### src/rtl/sc_lane_shift_scheduler.sv
// sc_lane_shift_scheduler
// Background lane scheduler for the Frogger playfield. A shared prescaler
// produces a tick in RUN; each lane counts ticks against its own period and
// issues a one-clock shift code in its fixed direction. A falling edge on the
// movement button forces every enabled lane to shift at once. startGame low
// pauses everything with counters frozen. All outputs are registered one
// clock after the cycle in which the decision is made.
module sc_lane_shift_scheduler #(
  parameter int                 N_LANES   = 4,
  parameter int                 CNT_W     = 8,
  parameter int                 PRESC_MAX = 50000,
  parameter int                 PRESC_W   = 16,
  parameter logic [N_LANES-1:0] DIR_MASK  = 4'b0101
) (
  input  logic                       SC_STATEMACHINEBACKG_CLOCK_50,
  input  logic                       SC_STATEMACHINEBACKG_RESET_InHigh,
  input  logic                       SC_STATEMACHINEBACKG_startGame_InLow,
  input  logic                       SC_STATEMACHINEBACKG_movement_InLow,
  input  logic [N_LANES*CNT_W-1:0]   lane_period_InBus,
  output logic [2*N_LANES-1:0]       shiftselection_OutBus,
  output logic                       upcount_OutLow,
  output logic                       running_Out
);

  typedef enum logic [1:0] {
    ST_RESET = 2'd0,
    ST_LOAD  = 2'd1,
    ST_RUN   = 2'd2,
    ST_PAUSE = 2'd3
  } state_t;

  localparam logic [PRESC_W-1:0] PRESC_LAST = PRESC_W'(PRESC_MAX - 1);

  localparam logic [1:0] SEL_HOLD  = 2'b11;
  localparam logic [1:0] SEL_LEFT  = 2'b10;
  localparam logic [1:0] SEL_RIGHT = 2'b01;
  localparam logic [1:0] SEL_LOAD  = 2'b00;

  state_t               state_r;
  state_t               state_nxt_s;
  logic [PRESC_W-1:0]   presc_r;
  logic [PRESC_W-1:0]   presc_nxt_s;
  logic [CNT_W-1:0]     cnt_r      [N_LANES];
  logic [CNT_W-1:0]     cnt_nxt_s  [N_LANES];
  logic [CNT_W-1:0]     period_s   [N_LANES];
  logic [N_LANES-1:0]   shift_s;
  logic                 mov_prev_r;
  logic                 run_en_s;
  logic                 tick_s;
  logic                 forced_s;
  logic [2*N_LANES-1:0] sel_nxt_s;
  logic [2*N_LANES-1:0] sel_r;
  logic                 upcount_r;
  logic                 running_r;

  // Next-state logic: LOAD lasts one clock, then startGame level picks RUN or PAUSE.
  always_comb begin
    state_nxt_s = state_r;
    case (state_r)
      ST_RESET: state_nxt_s = ST_LOAD;
      ST_LOAD: begin
        if (SC_STATEMACHINEBACKG_startGame_InLow) begin
          state_nxt_s = ST_RUN;
        end else begin
          state_nxt_s = ST_PAUSE;
        end
      end
      ST_RUN: begin
        if (SC_STATEMACHINEBACKG_startGame_InLow) begin
          state_nxt_s = ST_RUN;
        end else begin
          state_nxt_s = ST_PAUSE;
        end
      end
      ST_PAUSE: begin
        if (SC_STATEMACHINEBACKG_startGame_InLow) begin
          state_nxt_s = ST_RUN;
        end else begin
          state_nxt_s = ST_PAUSE;
        end
      end
      default: state_nxt_s = ST_RESET;
    endcase
  end

  // Prescaler, tick/forced decisions, per-lane counters and shift codes.
  always_comb begin
    // A pause request arriving in RUN wins over a tick in the same clock.
    run_en_s    = (state_r == ST_RUN) && SC_STATEMACHINEBACKG_startGame_InLow;
    tick_s      = run_en_s && (presc_r == PRESC_LAST);
    forced_s    = run_en_s && mov_prev_r && !SC_STATEMACHINEBACKG_movement_InLow;
    presc_nxt_s = presc_r;
    shift_s     = '0;
    sel_nxt_s   = '1;
    if (tick_s) begin
      presc_nxt_s = '0;
    end else if (run_en_s) begin
      presc_nxt_s = presc_r + PRESC_W'(1);
    end else begin
      presc_nxt_s = presc_r;
    end
    for (int i = 0; i < N_LANES; i++) begin
      period_s[i]  = lane_period_InBus[i*CNT_W +: CNT_W];
      cnt_nxt_s[i] = cnt_r[i];
      if (period_s[i] == '0) begin
        // Frozen lane: counter pinned at zero, forced shifts ignored.
        cnt_nxt_s[i] = '0;
      end else if (forced_s) begin
        // A forced shift absorbs any coincident natural shift: one pulse only.
        cnt_nxt_s[i] = '0;
        shift_s[i]   = 1'b1;
      end else if (tick_s) begin
        // >= so that a period lowered below the current count wraps promptly.
        if (cnt_r[i] >= (period_s[i] - CNT_W'(1))) begin
          cnt_nxt_s[i] = '0;
          shift_s[i]   = 1'b1;
        end else begin
          cnt_nxt_s[i] = cnt_r[i] + CNT_W'(1);
        end
      end else begin
        cnt_nxt_s[i] = cnt_r[i];
      end
      if (state_r == ST_LOAD) begin
        sel_nxt_s[2*i +: 2] = SEL_LOAD;
      end else if (shift_s[i]) begin
        if (DIR_MASK[i]) begin
          sel_nxt_s[2*i +: 2] = SEL_LEFT;
        end else begin
          sel_nxt_s[2*i +: 2] = SEL_RIGHT;
        end
      end else begin
        sel_nxt_s[2*i +: 2] = SEL_HOLD;
      end
    end
  end

  // State, counters, edge detector and registered outputs.
  always_ff @(posedge SC_STATEMACHINEBACKG_CLOCK_50 or posedge SC_STATEMACHINEBACKG_RESET_InHigh) begin
    if (SC_STATEMACHINEBACKG_RESET_InHigh) begin
      state_r    <= ST_RESET;
      presc_r    <= '0;
      mov_prev_r <= 1'b1;
      sel_r      <= '1;
      upcount_r  <= 1'b1;
      running_r  <= 1'b0;
      for (int i = 0; i < N_LANES; i++) begin
        cnt_r[i] <= '0;
      end
    end else begin
      state_r    <= state_nxt_s;
      presc_r    <= presc_nxt_s;
      mov_prev_r <= SC_STATEMACHINEBACKG_movement_InLow;
      sel_r      <= sel_nxt_s;
      upcount_r  <= !tick_s;
      running_r  <= run_en_s;
      for (int i = 0; i < N_LANES; i++) begin
        cnt_r[i] <= cnt_nxt_s[i];
      end
    end
  end

  assign shiftselection_OutBus = sel_r;
  assign upcount_OutLow        = upcount_r;
  assign running_Out           = running_r;

endmodule

### config.mk
export PLATFORM = asap7
export DESIGN_NAME = sc_lane_shift_scheduler
export DESIGN_NICKNAME = d
export VERILOG_FILES = /design/src/rtl/sc_lane_shift_scheduler.sv
export SDC_FILE = /design/constraint.sdc
export NUM_CORES = 1
export LEC_CHECK = 0
export BUFFER_PORTS_ARGS = -buffer_cell BUFx2_ASAP7_75t_R
export CAP_MARGIN = 10
export CORE_MARGIN = 1
export CORE_UTILIZATION = 60
export CORNER = TC
export DETAILED_ROUTE_END_ITERATION = 16
export PLACE_DENSITY = 0.82
export SLEW_MARGIN = 15
export SYNTH_ARGS = -nofsm -noshare
export SYNTH_HDL_FRONTEND = slang
export SYNTH_SLANG_ARGS = --single-unit
### constraint.sdc
# times in ps, capacitances in fF
create_clock -name SC_STATEMACHINEBACKG_CLOCK_50 -period 410 [get_ports SC_STATEMACHINEBACKG_CLOCK_50]
set_clock_uncertainty 5 [all_clocks]
set_input_delay 61.5 -clock SC_STATEMACHINEBACKG_CLOCK_50 [delete_from_list [all_inputs] [get_ports SC_STATEMACHINEBACKG_CLOCK_50]]
set_output_delay 61.5 -clock SC_STATEMACHINEBACKG_CLOCK_50 [all_outputs]
set_load 1 [all_outputs]
### asap7_excerpts/config.mk
# Excerpt of asap7/config.mk
# A value set with ?= is a default, which the design's own settings replace.
export DONT_USE_CELLS          = *x1p*_ASAP7* *xp*_ASAP7*
export DONT_USE_CELLS          += SDF* ICG*
export IO_PLACER_H             ?= M4
export IO_PLACER_V             ?= M5
export MIN_ROUTING_LAYER       ?= M2
export MIN_CLK_ROUTING_LAYER   ?= M4
export MAX_ROUTING_LAYER       ?= M7
### asap7_excerpts/tech.lef
# Excerpt of asap7/lef/asap7_tech_1x_201209.lef
LAYER M1
  TYPE ROUTING ;
  DIRECTION VERTICAL ;
  PITCH 0.036 ;
  WIDTH 0.018 ;
END M1
LAYER M2
  TYPE ROUTING ;
  DIRECTION HORIZONTAL ;
  WIDTH 0.018 ;
  PITCH 0.045 0.036 ;
END M2
LAYER M3
  TYPE ROUTING ;
  DIRECTION VERTICAL ;
  PITCH 0.036 ;
  WIDTH 0.018 ;
END M3
LAYER M4
  TYPE ROUTING ;
  DIRECTION HORIZONTAL ;
  PITCH 0.048 ;
  WIDTH 0.024 ;
END M4
LAYER M5
  TYPE ROUTING ;
  DIRECTION VERTICAL ;
  PITCH 0.048 ;
  WIDTH 0.024 ;
END M5
LAYER M6
  TYPE ROUTING ;
  DIRECTION HORIZONTAL ;
  PITCH 0.064 ;
  WIDTH 0.032 ;
END M6
LAYER M7
  TYPE ROUTING ;
  DIRECTION VERTICAL ;
  PITCH 0.064 ;
  WIDTH 0.032 ;
  TYPE ROUTING ;
  DIRECTION VERTICAL ;
END M7
# Excerpt of asap7/lef/asap7sc7p5t_28_R_1x_220121a.lef
SITE asap7sc7p5t
  CLASS CORE ;
  SIZE 0.054 BY 0.270 ;
END asap7sc7p5t
### asap7_excerpts/setRC.tcl
# Excerpt of asap7/setRC.tcl
# kohm/um and fF/um, for estimates until the routed wires are extracted.
set_layer_rc -layer M2 -resistance 4.62311E-02 -capacitance 1.84542E-01
set_layer_rc -layer M3 -resistance 3.63251E-02 -capacitance 1.53955E-01
set_layer_rc -layer M4 -resistance 2.03083E-02 -capacitance 1.89434E-01
set_layer_rc -layer M5 -resistance 1.93005E-02 -capacitance 1.71593E-01
set_layer_rc -layer M6 -resistance 1.18619E-02 -capacitance 1.76146E-01
set_layer_rc -layer M7 -resistance 1.25311E-02 -capacitance 1.47030E-01
set_wire_rc -signal -resistance 3.23151E-02 -capacitance 1.73323E-01
set_wire_rc -clock -resistance 5.13971E-02 -capacitance 1.44549E-01
### asap7_excerpts/cells.lib
/* An excerpt, not the whole library; the values are those that the flow read. It holds, for a
   selection of cell families, the type with the most instances after synthesis of the first run. It
   also covers part of the worst setup path after synthesis of the first run. Delay tables are given
   for some arcs of that path, cut to the rows and columns near its slews and loads. Where several
   tables fit an arc's edges, the slowest sets its delay; tables that set no delay on this path are
   left out. Further tables are examples, with their first few index points only. All files have the
   units and conditions of the first. Everything else is left out. */
/* asap7/lib/NLDM/asap7sc7p5t_AO_RVT_TT_nldm_211120.lib.gz */
library (asap7sc7p5t_AO_RVT_TT_nldm_211120) {
  delay_model : table_lookup;
  capacitive_load_unit (1,ff);
  leakage_power_unit : "1pW";
  time_unit : "1ps";
  voltage_unit : "1V";
  nom_temperature : 25;
  nom_voltage : 0.7;
  operating_conditions (PVT_0P7V_25C) {
    process : 1;
    temperature : 25;
    voltage : 0.7;
  }
  lu_table_template (delay_template_7x7_x1) {
    variable_1 : input_net_transition;
    variable_2 : total_output_net_capacitance;
  }
  cell (AO31x2_ASAP7_75t_R) {
    area : 0.23328;
    pin (Y) {
      direction : output;
      function : "(A1 * A2 * A3) + (B)";
      timing () {
        related_pin : "A2";
        timing_sense : positive_unate;
        timing_type : combinational;
        cell_fall (delay_template_7x7_x1) {
          index_1 ("10, 20, 40");
          index_2 ("2.88, 5.76");
          values ( \
            "23.6181, 28.8568", \
            "26.1493, 31.396", \
            "30.4439, 35.7997" \
          );
        }
      }
    }
    pin (A1) {
      direction : input;
      capacitance : 1.10756;
    }
    pin (A2) {
      direction : input;
      capacitance : 1.03094;
    }
    pin (A3) {
      direction : input;
      capacitance : 1.02065;
    }
    pin (B) {
      direction : input;
      capacitance : 0.911775;
    }
  }
}
/* asap7/lib/NLDM/asap7sc7p5t_INVBUF_RVT_TT_nldm_220122.lib.gz */
library (asap7sc7p5t_INVBUF_RVT_TT_nldm_211120) {
  lu_table_template (delay_template_7x7_x1) {
    variable_1 : input_net_transition;
    variable_2 : total_output_net_capacitance;
  }
  cell (BUFx6f_ASAP7_75t_R) {
    area : 0.1458;
    pin (Y) {
      direction : output;
      function : "A";
      timing () {
        related_pin : "A";
        timing_sense : positive_unate;
        timing_type : combinational;
        cell_fall (delay_template_7x7_x1) {
          index_1 ("20, 40");
          index_2 ("2.88, 5.76");
          values ( \
            "21.2604, 23.4789", \
            "27.2737, 29.6023" \
          );
        }
      }
    }
    pin (A) {
      direction : input;
      capacitance : 1.20287;
    }
  }
  cell (INVx1_ASAP7_75t_R) {
    area : 0.04374;
    leakage_power () {
      value : 51.1588;
    }
    pin (Y) {
      direction : output;
      function : "!A";
    }
    pin (A) {
      direction : input;
      capacitance : 0.619928;
    }
  }
}
/* asap7/lib/NLDM/asap7sc7p5t_SEQ_RVT_TT_nldm_220123.lib */
library (asap7sc7p5t_SEQ_RVT_TT_nldm_220123) {
  lu_table_template (delay_template_7x7) {
    variable_1 : input_net_transition;
    variable_2 : total_output_net_capacitance;
  }
  power_lut_template (passive_power_template_7x1) {
    variable_1 : input_transition_time;
  }
  cell (DFFASRHQNx1_ASAP7_75t_R) {
    area : 0.37908;
    leakage_power () {
      value : 288.555;
    }
    pin (QN) {
      direction : output;
      function : "IQN";
      timing () {
        related_pin : "CLK";
        timing_sense : non_unate;
        timing_type : rising_edge;
        cell_fall (delay_template_7x7) {
          index_1 ("5, 10");
          index_2 ("0.72, 1.44, 2.88, 5.76");
          values ( \
            "52.3163, 58.133, 67.2161, 80.6453", \
            "54.0278, 59.8579, 68.9454, 82.3745" \
          );
        }
      }
    }
    pin (CLK) {
      direction : input;
      capacitance : 0.462899;
      internal_power () {
        when : "(!D * !RESETN * !SETN * !QN)";
        rise_power (passive_power_template_7x1) {
          index_1 ("5, 10");
          values ( \
            "0.267014, 0.264108" \
          );
        }
      }
    }
    pin (D) {
      direction : input;
      capacitance : 0.561679;
    }
    pin (RESETN) {
      direction : input;
      capacitance : 0.73979;
    }
    pin (SETN) {
      direction : input;
      capacitance : 1.07945;
    }
    ff (IQN,IQNN) {
      clear : "!SETN";
      clocked_on : "CLK";
      next_state : "!D";
      preset : "!RESETN";
    }
  }
}
/* asap7/lib/NLDM/asap7sc7p5t_SIMPLE_RVT_TT_nldm_211120.lib.gz */
library (asap7sc7p5t_SIMPLE_RVT_TT_nldm_211120) {
  lu_table_template (delay_template_7x7_x1) {
    variable_1 : input_net_transition;
    variable_2 : total_output_net_capacitance;
  }
  cell (AND3x1_ASAP7_75t_R) {
    area : 0.08748;
    leakage_power () {
      value : 100.76;
    }
    pin (Y) {
      direction : output;
      function : "(A * B * C)";
      timing () {
        related_pin : "C";
        timing_sense : positive_unate;
        timing_type : combinational;
        cell_rise (delay_template_7x7_x1) {
          index_1 ("5, 10, 20");
          index_2 ("0.72, 1.44, 2.88");
          values ( \
            "23.3016, 27.0503, 33.5195", \
            "24.2844, 28.0267, 34.4878", \
            "26.0358, 29.7683, 36.2138" \
          );
        }
      }
    }
    pin (A) {
      direction : input;
      capacitance : 0.589755;
    }
    pin (B) {
      direction : input;
      capacitance : 0.553015;
    }
    pin (C) {
      direction : input;
      capacitance : 0.55229;
    }
  }
  cell (OR4x1_ASAP7_75t_R) {
    area : 0.10206;
    pin (Y) {
      direction : output;
      function : "(A) + (B) + (C) + (D)";
      timing () {
        related_pin : "A";
        timing_sense : positive_unate;
        timing_type : combinational;
        cell_fall (delay_template_7x7_x1) {
          index_1 ("10, 20");
          index_2 ("1.44, 2.88, 5.76");
          values ( \
            "36.6141, 43.2247, 54.2586", \
            "38.9533, 45.5377, 56.5837" \
          );
        }
      }
    }
    pin (A) {
      direction : input;
      capacitance : 0.596175;
    }
    pin (B) {
      direction : input;
      capacitance : 0.551855;
    }
    pin (C) {
      direction : input;
      capacitance : 0.547777;
    }
    pin (D) {
      direction : input;
      capacitance : 0.567232;
    }
  }
  cell (XNOR2x2_ASAP7_75t_R) {
    area : 0.16038;
    leakage_power () {
      value : 236.537;
    }
    pin (Y) {
      direction : output;
      function : "(A * B) + (!A * !B)";
    }
    pin (A) {
      direction : input;
      capacitance : 0.972655;
    }
    pin (B) {
      direction : input;
      capacitance : 0.940348;
    }
  }
  cell (XOR2x2_ASAP7_75t_R) {
    area : 0.16038;
    pin (Y) {
      direction : output;
      function : "(A * !B) + (!A * B)";
      timing () {
        related_pin : "B";
        timing_sense : negative_unate;
        timing_type : combinational;
        when : "A";
        cell_rise (delay_template_7x7_x1) {
          index_1 ("20, 40");
          index_2 ("1.44, 2.88");
          values ( \
            "37.7394, 41.5295", \
            "43.6157, 47.4716" \
          );
        }
      }
    }
    pin (A) {
      direction : input;
      capacitance : 0.920837;
    }
    pin (B) {
      direction : input;
      capacitance : 0.972031;
    }
  }
}
Cells and area after synthesis of the first run, for the excerpt's cell types
- instances and area (cell type ; number ; area (um2)):
    DFFASRHQNx1 ; 58 ; 21.987
    INVx1 ; 46 ; 2.012
    XNOR2x2 ; 26 ; 4.170
    AND3x1 ; 24 ; 2.100
    OR4x1 ; 21 ; 2.143
    XOR2x2 ; 18 ; 2.887
    AO31x2 ; 3 ; 0.700
    BUFx6f ; 3 ; 0.437
    types not in the excerpt (28) ; 208 ; 21.972
    total ; 407 ; 58.407

Cell delays on the worst setup path before layout of the first run
No wires, ideal clock.
- path kind: reg2reg
- launch clock arrival: 0.0 ps
- arcs (cell type ; timing arc ; transitions ; slew at the input (ps) ; fanout ; load (fF) ; cell delay (ps) ; arrival at the output (ps)):
    DFFASRHQNx1 ; CLK to QN ; rise to fall ; 0.0 ; 3 ; 2.12 ; 60.7 ; 60.7
    OR3x1 ; A to Y ; fall to fall ; 32.6 ; 1 ; 0.51 ; 32.0 ; 92.7
    OR5x1 ; E to Y ; fall to fall ; 11.0 ; 1 ; 1.20 ; 49.7 ; 142.4
    BUFx6f ; A to Y ; fall to fall ; 20.0 ; 8 ; 5.37 ; 23.2 ; 165.6
    OR4x1 ; A to Y ; fall to fall ; 10.9 ; 4 ; 4.29 ; 48.8 ; 214.5
    AO31x2 ; A2 to Y ; fall to fall ; 37.7 ; 5 ; 3.65 ; 31.4 ; 245.8
    OR5x1 ; E to Y ; fall to fall ; 16.7 ; 3 ; 2.51 ; 57.7 ; 303.6
    XOR2x2 ; B to Y ; fall to rise ; 29.3 ; 1 ; 0.55 ; 38.1 ; 341.7
    AND3x1 ; C to Y ; rise to rise ; 9.7 ; 1 ; 0.56 ; 23.4 ; 365.1
- arrival: 365.1 ps
- required time: 384.3 ps
- slack: 19.2 ps

==> results of run 1 <==
[layer usage]
layer  GRT usage (%)  up-vias  wire, µm
M1                 -     1630         -
M2              19.5     2334       364
M3              20.5      205       544
M4              1.92       34        85
M5              2.65        0        30
M6                 0        0         0
M7                 0        -         0
[layout make-up]
class	count	area, µm²	share of cell area (%)
Tie cell	58	2.54	3.73
Multi-Input combinational cell	289	33.2	48.8
Timing Repair Buffer	59	4.48	6.59
Clock buffer	12	1.27	1.87
Tap cell	72	2.10	3.09
Sequential cell	58	22.0	32.4
Inverter	46	2.03	2.98
Clock inverter	4	0.365	0.536
[layout by cell type (no fill, tap or decap), types with 4 or more instances in the layout]
cell,count
AO21x1,16
DFFASRHQNx1,58
OR5x1,9
NAND2x1,16
AND3x1,24
AO32x1,6
XOR2x2,18
BUFx2,56
OA21x2,16
AO221x1,4
OR4x1,21
BUFx3,12
OA22x2,4
NOR2x1,12
OAI21x1,14
AND2x2,16
INVx1,45
OR3x1,24
TIEHIx1,58
AND4x1,8
OA211x2,15
XNOR2x2,26
OR2x2,15
[stage by stage]
stage	hold WS [ps]	total power [µW]	setup slack [ps]	instances	cell area (µm²)
6_report	12.5	420	11.8	598	67.9
5_1_grt	9.42	433	2.95	598	67.9
4_1_cts	1.34	417	11.6	596	67.8
3_5_place_dp	54.4	296	11.3	579	66.1
3_3_place_gp	53.2	294	15.6	579	66.1
2_1_floorplan	46.1	275	19.2	464	60.9
[worst paths after layout]
check,startpoint,end,slack [ps],cells past startpoint
worst max register to register,presc_r[2],cnt_r[29],12,8
worst max-delay path,presc_r[2],cnt_r[29],12,8
worst min register to register,state_r[0],state_r[1],53,1
min in group asynchronous,SC_STATEMACHINEBACKG_RESET_InHigh,cnt_r[20],24,2
max in group asynchronous,SC_STATEMACHINEBACKG_RESET_InHigh,cnt_r[5],272,3
worst min-delay path,SC_STATEMACHINEBACKG_movement_InLow,mov_prev_r,13,2
[kinds of logic after synthesis]
logic type	share of synthesized area [%]
other cells	0.0749
fa+ha+maj	0.449
simple gates	23.9
compound gates	20.4
buf+inv	5.47
flops	37.6
xor+xnor	12.1
[power by group through the flow]
stage / Clock [µW] / Sequential, µW / Combinational [µW]
6_report: 124 / 179 / 117
2_1_floorplan: 0 / 174 / 100
5_1_grt: 129 / 181 / 122
4_1_cts: 124 / 179 / 114
3_5_place_dp: 0 / 183 / 113
3_3_place_gp: 0 / 183 / 112
[sequential cells by signal (all words and copies together), names as in the netlist]
signal and flops:
cnt_r 32, mov_prev_r 1, presc_r 16, running_Out 1, shiftselection_OutBus 5, state_r 2
upcount_OutLow 1
[timing repair]
| item | in CTS | in global routing |
|---|---|---|
| setup buffers | 0 | 1 |
| hold endpoints to repair | 1 | 1 |
| hold buffers | 1 | 1 |
| setup endpoints to repair | 0 | 1 |
==> results.yml, run 1 <==
die:
  die_area_um2: 141
  core-area_um2: 95.5
  ios: 46
  fp-row-count: 36
  die_w_um: 11.9
  die_y_um: 11.9
  initial_core_util_pct: 61.1
placement:
  place_congestion: 0.534
  dpl.hpwl_um: 814
  portBuffers: 45
logic_synthesis:
  synth_area_leaders: "DFFASRHQNx1 38%, XNOR2x2 7.1%, XOR2x2 4.9%, OR4x1 3.7%, AND3x1 3.6%"
  yosys.area.top_type: "DFFASRHQNx1"
  synth_cell_type_count: 36
  synth.cells.most_frequent: "58 x DFFASRHQNx1, 46 x INVx1, 26 x XNOR2x2"
  avgSynthCellArea_um2: 0.144
  async_flop_share_pct: 100
  yosys.cell_count.top_type: "DFFASRHQNx1"
  yosys_warnings: 1
  synthFlopType: "DFFASRHQNx1"
  ys_seq_area_share_pct: 37.6
  syn-cell-area_um2: 58.4
  synth-seq-cells: 58
  syn_inst: 407
  yosysTopAreaCellShare_pct: 37.6
timing:
  period_share_pct: 97.1
  hold_viol_final: 0
  setup_viol: 0
  max_freq_mhz: 2510
  max_slew_margin_pct: 49.8
  tightest_slew_ps: 161
  drv_slew: 0
  period_minus_slack_ps: 398
  totalNegativeSetupSlack_ps: 0
  grt_setup_unrepaired: "no"
worst_setup_path:
  start_kind: "flop"
  critPathMaxStageDelay_ps: 70
  cp.required_ps: 451
  arrival_ps: 439
  end_kind: "flop"
  path_class: "flop to flop"
  cp_max_fo: 10
  crit_chain: "OR3x1 -> OR5x1 -> OR4x1 -> BUFx3 -> AO31x2 -> OR4x1 -> XOR2x2 -> OA211x2"
  crit_family: "simple AND/OR/NAND/NOR gates"
  cp_num_buf_inv: 1
  critPathSlowestCell: "DFFASRHQNx1"
  cpMostUsedCell: "OR4x1"
power:
  comb_power_share_pct: 27.9
  p_leak_uw: 0.0483
  p_int_uw: 276
  p_clk_share_pct: 29.5
  switching_power_uw: 144
  power_density_nw_per_um2: 6180
  peakVddDrop_mv: 2.27
  switching_share_pct: 34.3
  p_seq_share_pct: 42.7
global_route:
  grt_overflow_total: 0
  grt_pass1_vias: 4067
  grt_pass1_wl_mm: 1.73
  grt_max_degree: 35
  track_usage_pct: 9.18
drt:
  drt_wl_total_mm: 1.03
  num_vias: 4203
  vias_per_cell: 7.03
  firstDrtPassIters: 4
  drc: 0
  wl_per_cell_um: 1.72
  drtIter0Drc: 118
  drtAntennaViolNets: 0
final_layout:
  area_delta_synth_final_pct: 16.3
  layout.nets: 557
  fill_cells: 474
  drive_above_1_share_pct: 37.6
  antenna_cells: 0
  final_util_pct: 71.1
run:
  max_cap_violations: 0
cts:
  clkLatencyLatePin_ps: 62
  cts_tree: "done"
  htree_num_levels: 3
  path_clk_slew_ps: 31
  root_buffer: "BUFx2"
  cts-buffers-inserted: 9
  cts_resized: 0
  clock_path_buffers: 2
  clkSinkCount: 58
worst_hold_path:
  hp-class: "primary input to flop"
run_status:
  status: "complete, no violations"
Power figures use the tool's default switching activity.
==> run 2, diff against run 1 <==
--- a/config.mk
+++ b/config.mk
@@ -8,10 +8,10 @@
 export BUFFER_PORTS_ARGS = -buffer_cell BUFx2_ASAP7_75t_R
 export CAP_MARGIN = 10
 export CORE_MARGIN = 1
-export CORE_UTILIZATION = 60
+export CORE_UTILIZATION = 54
 export CORNER = TC
 export DETAILED_ROUTE_END_ITERATION = 16
-export PLACE_DENSITY = 0.82
+export PLACE_DENSITY = 0.79
 export SLEW_MARGIN = 15
 export SYNTH_ARGS = -nofsm -noshare
 export SYNTH_HDL_FRONTEND = slang
==> constraint.sdc (replaced) <==
# times in ps, capacitances in fF
create_clock -name SC_STATEMACHINEBACKG_CLOCK_50 -period 345 [get_ports SC_STATEMACHINEBACKG_CLOCK_50]
set_clock_uncertainty 5 [all_clocks]
set_input_delay 51.75 -clock SC_STATEMACHINEBACKG_CLOCK_50 [delete_from_list [all_inputs] [get_ports SC_STATEMACHINEBACKG_CLOCK_50]]
set_output_delay 51.75 -clock SC_STATEMACHINEBACKG_CLOCK_50 [all_outputs]
set_load 1 [all_outputs]
==> run 2 against run 1 <==
Against the previous run:
- final cell count is 15% higher
- worst setup slack worse by 50 ps
- wire length is 11% higher
- core utilization is 0.94 points higher
- non-clock buffer count is 88 higher
- largest cell class unchanged
- critical path type unchanged
- global-route usage is 0.20 points higher
- worst hold slack better by 5.5 ps
- the flow now finishes with violations (setup timing)
==> results.yml, run 2 (synthesis results as in run 1) <==
final_layout:
  area_delta_synth_final_pct: 31.3
  antenna_cells: 0
  fill_cells: 523
  register_area_um2: 22.0
  multi_input_area_um2: 33.6
  final_cell_mix: "88 x BUFx3, 59 x BUFx2, 58 x DFFASRHQNx1, 58 x TIEHIx1, 45 x INVx1"
  layout_commonest_cell: "BUFx3"
  stdcell_area_um2: 76.7
  layout.nets: 645
  largest_register_ff_count: 32
  drive_above_1_share_pct: 47.1
  largest-register: "cnt_r"
run:
  max_cap_violations: 0
cts:
  clkLatencyLatePin_ps: 64
  clkSinkCount: 58
  path_clk_slew_ps: 31
  clock_path_buffers: 2
  cts_tree: "done"
  cts-buffers-inserted: 9
  htree_num_levels: 3
  root_buffer: "BUFx2"
timing:
  tightest_slew_ps: 109
  grt_setup_unrepaired: "yes"
  postLayoutSetupSlackWorst_ps: -38.0
  drv_slew: 0
  setup_viol: 34
  totalNegativeSetupSlack_ps: -708
  max_slew_margin_pct: 65.9
  period_share_pct: 111
  hold_viol_final: 0
  max_freq_mhz: 2610
  hold_slack_ps: 18.0
  period_minus_slack_ps: 383
worst_setup_path:
  crit_path_start: "presc_r[3]"
  path_class: "flop to flop"
  reg2regPathDepth: 10
  cp_max_fo: 8
  start_kind: "flop"
  end_kind: "flop"
  r2r_setup_slack_ps: -38
  cp.required_ps: 396
  arrival_ps: 434
  r2r-end: "cnt_r[12]"
  endpoint: "cnt_r[12]"
  r2r_start: "presc_r[3]"
drt:
  drtAntennaViolNets: 0
  firstDrtPassIters: 3
  vias_per_cell: 6.66
  drtIter0Drc: 96
  num_vias: 4597
  wl_per_cell_um: 1.65
  drc: 0
  drt_wl_total_mm: 1.14
global_route:
  grt_util_m3_pct: 20.3
  track_usage_pct: 9.38
  grt_overflow_total: 0
  use_m4_pct: 2.00
  grt_use_m2_pct: 20.3
  grt_pass1_wl_mm: 1.89
  grt_busiest_layer: "M2"
  grt_pass1_vias: 4339
  grt_max_degree: 38
power:
  power_density_nw_per_um2: 6940
  power_uw: 532
  peakVddDrop_mv: 3.15
  p_leak_uw: 0.0645
die:
  core-area_um2: 106
  ios: 46
  die_w_um: 12.4
  die_area_um2: 154
  die_y_um: 12.4
  fp-row-count: 38
  initial_core_util_pct: 54.9
run_status:
  violations: "setup timing"
  status: "complete, but fails checks"
placement:
  portBuffers: 45
  place_congestion: 0.557
  dpl.hpwl_um: 858
  dp_slack_ps: -32.7
  dpl_cell_area_um2: 72.6
worst_hold_path:
  hp-class: "primary input to flop"
==> run 2: changes by cell type in the layout (fill, tap and decap cells not counted), sizes merged <==
| cell | previous run | this run |
|---|---|---|
| BUF | 71 | 160 |
| INV | 50 | 49 |
==> run 2: cell type report <==
type                       instances  area share, %
clock buffer                      13           1.71
clock inverter                     3          0.304
inverter                          46           2.64
multi-input combinational        289           43.8
sequential                        58           28.7
tap                               76           2.89
tie                               58           3.31
timing repair buffer             147           16.7
==> run 2: how the worst min path moves through the flow <==
stage,start,to,slack [ps],depth (start not counted)
2_1_floorplan,SC_STATEMACHINEBACKG_movement_InLow,mov_prev_r,36,0
3_3_place_gp,SC_STATEMACHINEBACKG_movement_InLow,mov_prev_r,55,1
3_5_place_dp,SC_STATEMACHINEBACKG_movement_InLow,mov_prev_r,55,1
4_1_cts,SC_STATEMACHINEBACKG_RESET_InHigh,cnt_r[25],0.09,2
5_1_grt,SC_STATEMACHINEBACKG_movement_InLow,mov_prev_r,13,3
6_report,lane_period_InBus[15],shiftselection_OutBus[3],18,3
==> run 2: critical path, stage by stage (launching register included) <==
cell and delay [ps]:
DFFASRHQNx1 67, OR3x1 33, OR5x1 42, BUFx3 22
OR4x1 49, BUFx3 27, OR4x1 35, OA21x2 18
AO32x1 35, BUFx6f 23, AND4x1 18
==> run 2: where the power goes <==
group / switching, µW / internal (µW)
clock: 74.7 / 66.2
sequential: 21.4 / 180
combinational: 80.2 / 109
total: 176 / 356
==> run 2: what timing repair did <==
| action | CTS | global route |
|---|---|---|
| hold endpoints to repair | 1 | 9 |
| setup buffers | 14 | 6 |
| endpoints found under the setup margin | 33 | 40 |
| hold buffers | 2 | 2 |
| gates resized for setup | 9 | 6 |
| pin swaps | 29 | 23 |
==> run 2: per-layer routing <==
layer	share of wire, %	routed length [µm]
M7	0	0
M6	0	0
M5	2.8	32
M4	8.6	98
M3	54	611
M2	35	394
==> run 2: stage by stage <==
stage                     util (%)  std cells
after global routing          72.1        690
after floorplan                  -        464
final                         72.1        690
after detailed placement      68.2        651
after global placement        68.2        651
after CTS                     71.3        683
==> run 3, diff against run 2 <==
--- a/config.mk
+++ b/config.mk
@@ -5,14 +5,16 @@
 export SDC_FILE = /design/constraint.sdc
 export NUM_CORES = 1
 export LEC_CHECK = 0
+export ABC_AREA = 1
 export BUFFER_PORTS_ARGS = -buffer_cell BUFx2_ASAP7_75t_R
 export CAP_MARGIN = 10
+export CELL_PAD_IN_SITES_DETAIL_PLACEMENT = 1
+export CELL_PAD_IN_SITES_GLOBAL_PLACEMENT = 1
 export CORE_MARGIN = 1
-export CORE_UTILIZATION = 54
+export CORE_UTILIZATION = 44
 export CORNER = TC
 export DETAILED_ROUTE_END_ITERATION = 16
-export PLACE_DENSITY = 0.79
-export SLEW_MARGIN = 15
+export PLACE_DENSITY_LB_ADDON = 0.1
 export SYNTH_ARGS = -nofsm -noshare
 export SYNTH_HDL_FRONTEND = slang
 export SYNTH_SLANG_ARGS = --single-unit
==> run 3 against run 2 <==
Against the previous run:
- the run now ends clean
- critical path type unchanged
- synthesized area increased by 12%
- final cell count increased by 2.3%
- non-clock buffer count down 85
- total power up 13%
- first-iteration DRC count down 10%
- critical path depth unchanged
- die area grew 31%
- global-route usage is 2.0 points lower
- clock-buffer cell count down 1
- highest routed layer unchanged
- largest cell class unchanged
- critical endpoint is now cnt_r[6]
- sequential cell count did not move
==> results.yml, run 3 <==
worst_setup_path:
  end_kind: "flop"
  start_kind: "flop"
  reg2regPathDepth: 10
  r2r_setup_slack_ps: 14
  path_class: "flop to flop"
  r2r_start: "presc_r[1]"
  r2r-end: "cnt_r[6]"
  cp.required_ps: 380
  cp_max_fo: 11
  arrival_ps: 366
logic_synthesis:
  async_flop_share_pct: 100
  avgSynthCellArea_um2: 0.132
  synth_area_leaders: "DFFASRHQNx1 34%, XOR2x2 9.8%, NOR2x1 8.8%, NAND2x1 6.7%, OAI21x1 6.2%"
  yosys.area.top_type: "DFFASRHQNx1"
  synth-seq-cells: 58
  synth.cells.most_frequent: "77 x INVx1, 66 x NOR2x1, 58 x DFFASRHQNx1"
  synth_cell_type_count: 36
  ys_seq_area_share_pct: 33.6
  syn_inst: 495
  yosys_warnings: 1
  synthFlopType: "DFFASRHQNx1"
  yosys.cell_count.top_type: "INVx1"
  syn-cell-area_um2: 65.5
  yosysTopAreaCellShare_pct: 33.6
die:
  core-area_um2: 144
  ios: 46
  initial_core_util_pct: 45.3
  die_y_um: 14.2
  die_area_um2: 202
  fp-row-count: 44
  die_w_um: 14.2
drt:
  drt_wl_total_mm: 1.11
  vias_per_cell: 6.02
  num_vias: 4247
  wl_per_cell_um: 1.58
  firstDrtPassIters: 3
  drtIter0Drc: 86
  drc: 0
  drtAntennaViolNets: 0
worst_hold_path:
  min_to: "mov_prev_r"
  min_path_cells: 2
  holdCritStartpoint: "SC_STATEMACHINEBACKG_movement_InLow"
  hp-class: "primary input to flop"
timing:
  totalNegativeSetupSlack_ps: 0
  setup_viol: 0
  max_freq_mhz: 3020
  period_share_pct: 96.1
  drv_slew: 0
  grt_setup_unrepaired: "no"
  tightest_slew_ps: 131
  max_slew_margin_pct: 59.2
  period_minus_slack_ps: 331
  hold_slack_ps: 9.04
  hold_viol_final: 0
cts:
  cts_tree: "done"
  path_clk_slew_ps: 19
  cts-buffers-inserted: 9
  root_buffer: "BUFx4"
  clkLatencyLatePin_ps: 60
  htree_num_levels: 3
  clock_path_buffers: 2
  clkSinkCount: 58
placement:
  dpl.hpwl_um: 935
  dpl_cell_area_um2: 74.4
  place_congestion: 0.537
  portBuffers: 45
power:
  peakVddDrop_mv: 1.86
  p_leak_uw: 0.0567
  comb_power_share_pct: 37.7
  switching_power_uw: 222
  p_int_uw: 381
  switching_share_pct: 36.8
  p_seq_share_pct: 39.9
  power_density_nw_per_um2: 7920
  power_uw: 602
  p_clk_share_pct: 22.4
global_route:
  grt_overflow_total: 0
  grt_pass1_vias: 4385
  grt_pass1_wl_mm: 1.95
  grt_max_degree: 27
  track_usage_pct: 7.41
final_layout:
  layout.nets: 653
  stdcell_area_um2: 76.0
  largest-register: "cnt_r"
  final_util_pct: 52.7
  layout_commonest_cell: "INVx1"
  largest_register_ff_count: 32
  antenna_cells: 0
  final_cell_mix: "76 x INVx1, 66 x NOR2x1, 58 x DFFASRHQNx1, 58 x TIEHIx1, 50 x NAND2x1"
  area_delta_synth_final_pct: 16.1
  drive_above_1_share_pct: 29.3
run_status:
  status: "complete, no violations"
run:
  max_cap_violations: 0
## run 3: cell types whose count changed after synthesis, moves of 16 or more
cell and change:
AOI21x1 +31, INVx1 +31, NAND2x1 +34, NAND3x1 +16, NOR2x1 +54, OAI21x1 +21, OR3x1 -17, OR4x1 -17
XNOR2x2 -21, XOR2x2 +22
## run 3: repair_timing
item                                   CTS  global route
setup buffers                            0             1
resized for setup                        0             1
setup endpoints to repair                0             3
hold buffers                             2             0
endpoints found under the hold margin    2             0
## run 3: logic make-up (layout without fill, tap and decap cells)
family	after synthesis	count (layout)	share of synthesized area [%]
compound gates	92	92	16.1
simple gates	209	209	32.1
fa+ha+maj	1	1	0.200
other cells	1	58	0.0668
flops	58	58	33.6
xor+xnor	46	46	11.3
buf+inv	88	154	6.62
## run 3: worst max-delay path, stage by stage (launching register included)
cell	delay [ps]
DFFASRHQNx1	67
NOR2x1	22
NAND2x1	24
INVx1	11
AND2x2	22
NAND3x1	19
BUFx3	35
AOI21x1	26
NAND3x1	28
XNOR2x2	41
NOR2x1	11
## run 3: cell type report
type	instances	area [µm²]
Clock buffer	12	1.37
Fill cell	1061	68.3
Inverter	80	3.60
Multi-Input combinational cell	348	39.1
Sequential cell	58	22.0
Tap cell	88	2.57
Tie cell	58	2.54
Timing Repair Buffer	62	4.86
## run 3: through the flow
stage	worst slack, ps	instances
after floorplan	14.5	552
after global placement	9.64	691
after detailed placement	3.07	691
after CTS	6.92	705
after global routing	1.14	706
final	13.5	706
## run 3: worst max-delay path by stage
stage,start,to,cells past startpoint
after floorplan,presc_r[0],cnt_r[9],10
after global placement,presc_r[0],cnt_r[6],10
after detailed placement,presc_r[0],cnt_r[6],10
after CTS,presc_r[0],cnt_r[6],10
after global routing,presc_r[1],cnt_r[6],10
final,presc_r[1],cnt_r[6],10
## run 3: per-layer routing
layer / track usage (%) / vias to the layer above / wire length (µm)
M4: 2.04 / 24 / 68
M2: 15.9 / 2369 / 433
M5: 1.80 / 0 / 22
M3: 16.1 / 110 / 590
M7: 0 / - / 0
M6: 0 / 0 / 0
M1: - / 1744 / -
## run 3: power by group through the flow
stage,logic (µW),clock network [µW],registers (µW)
3_5_place_dp,223,0,246
4_1_cts,225,138,241
5_1_grt,240,144,244
3_3_place_gp,220,0,245
2_1_floorplan,196,0,238
6_report,227,135,240
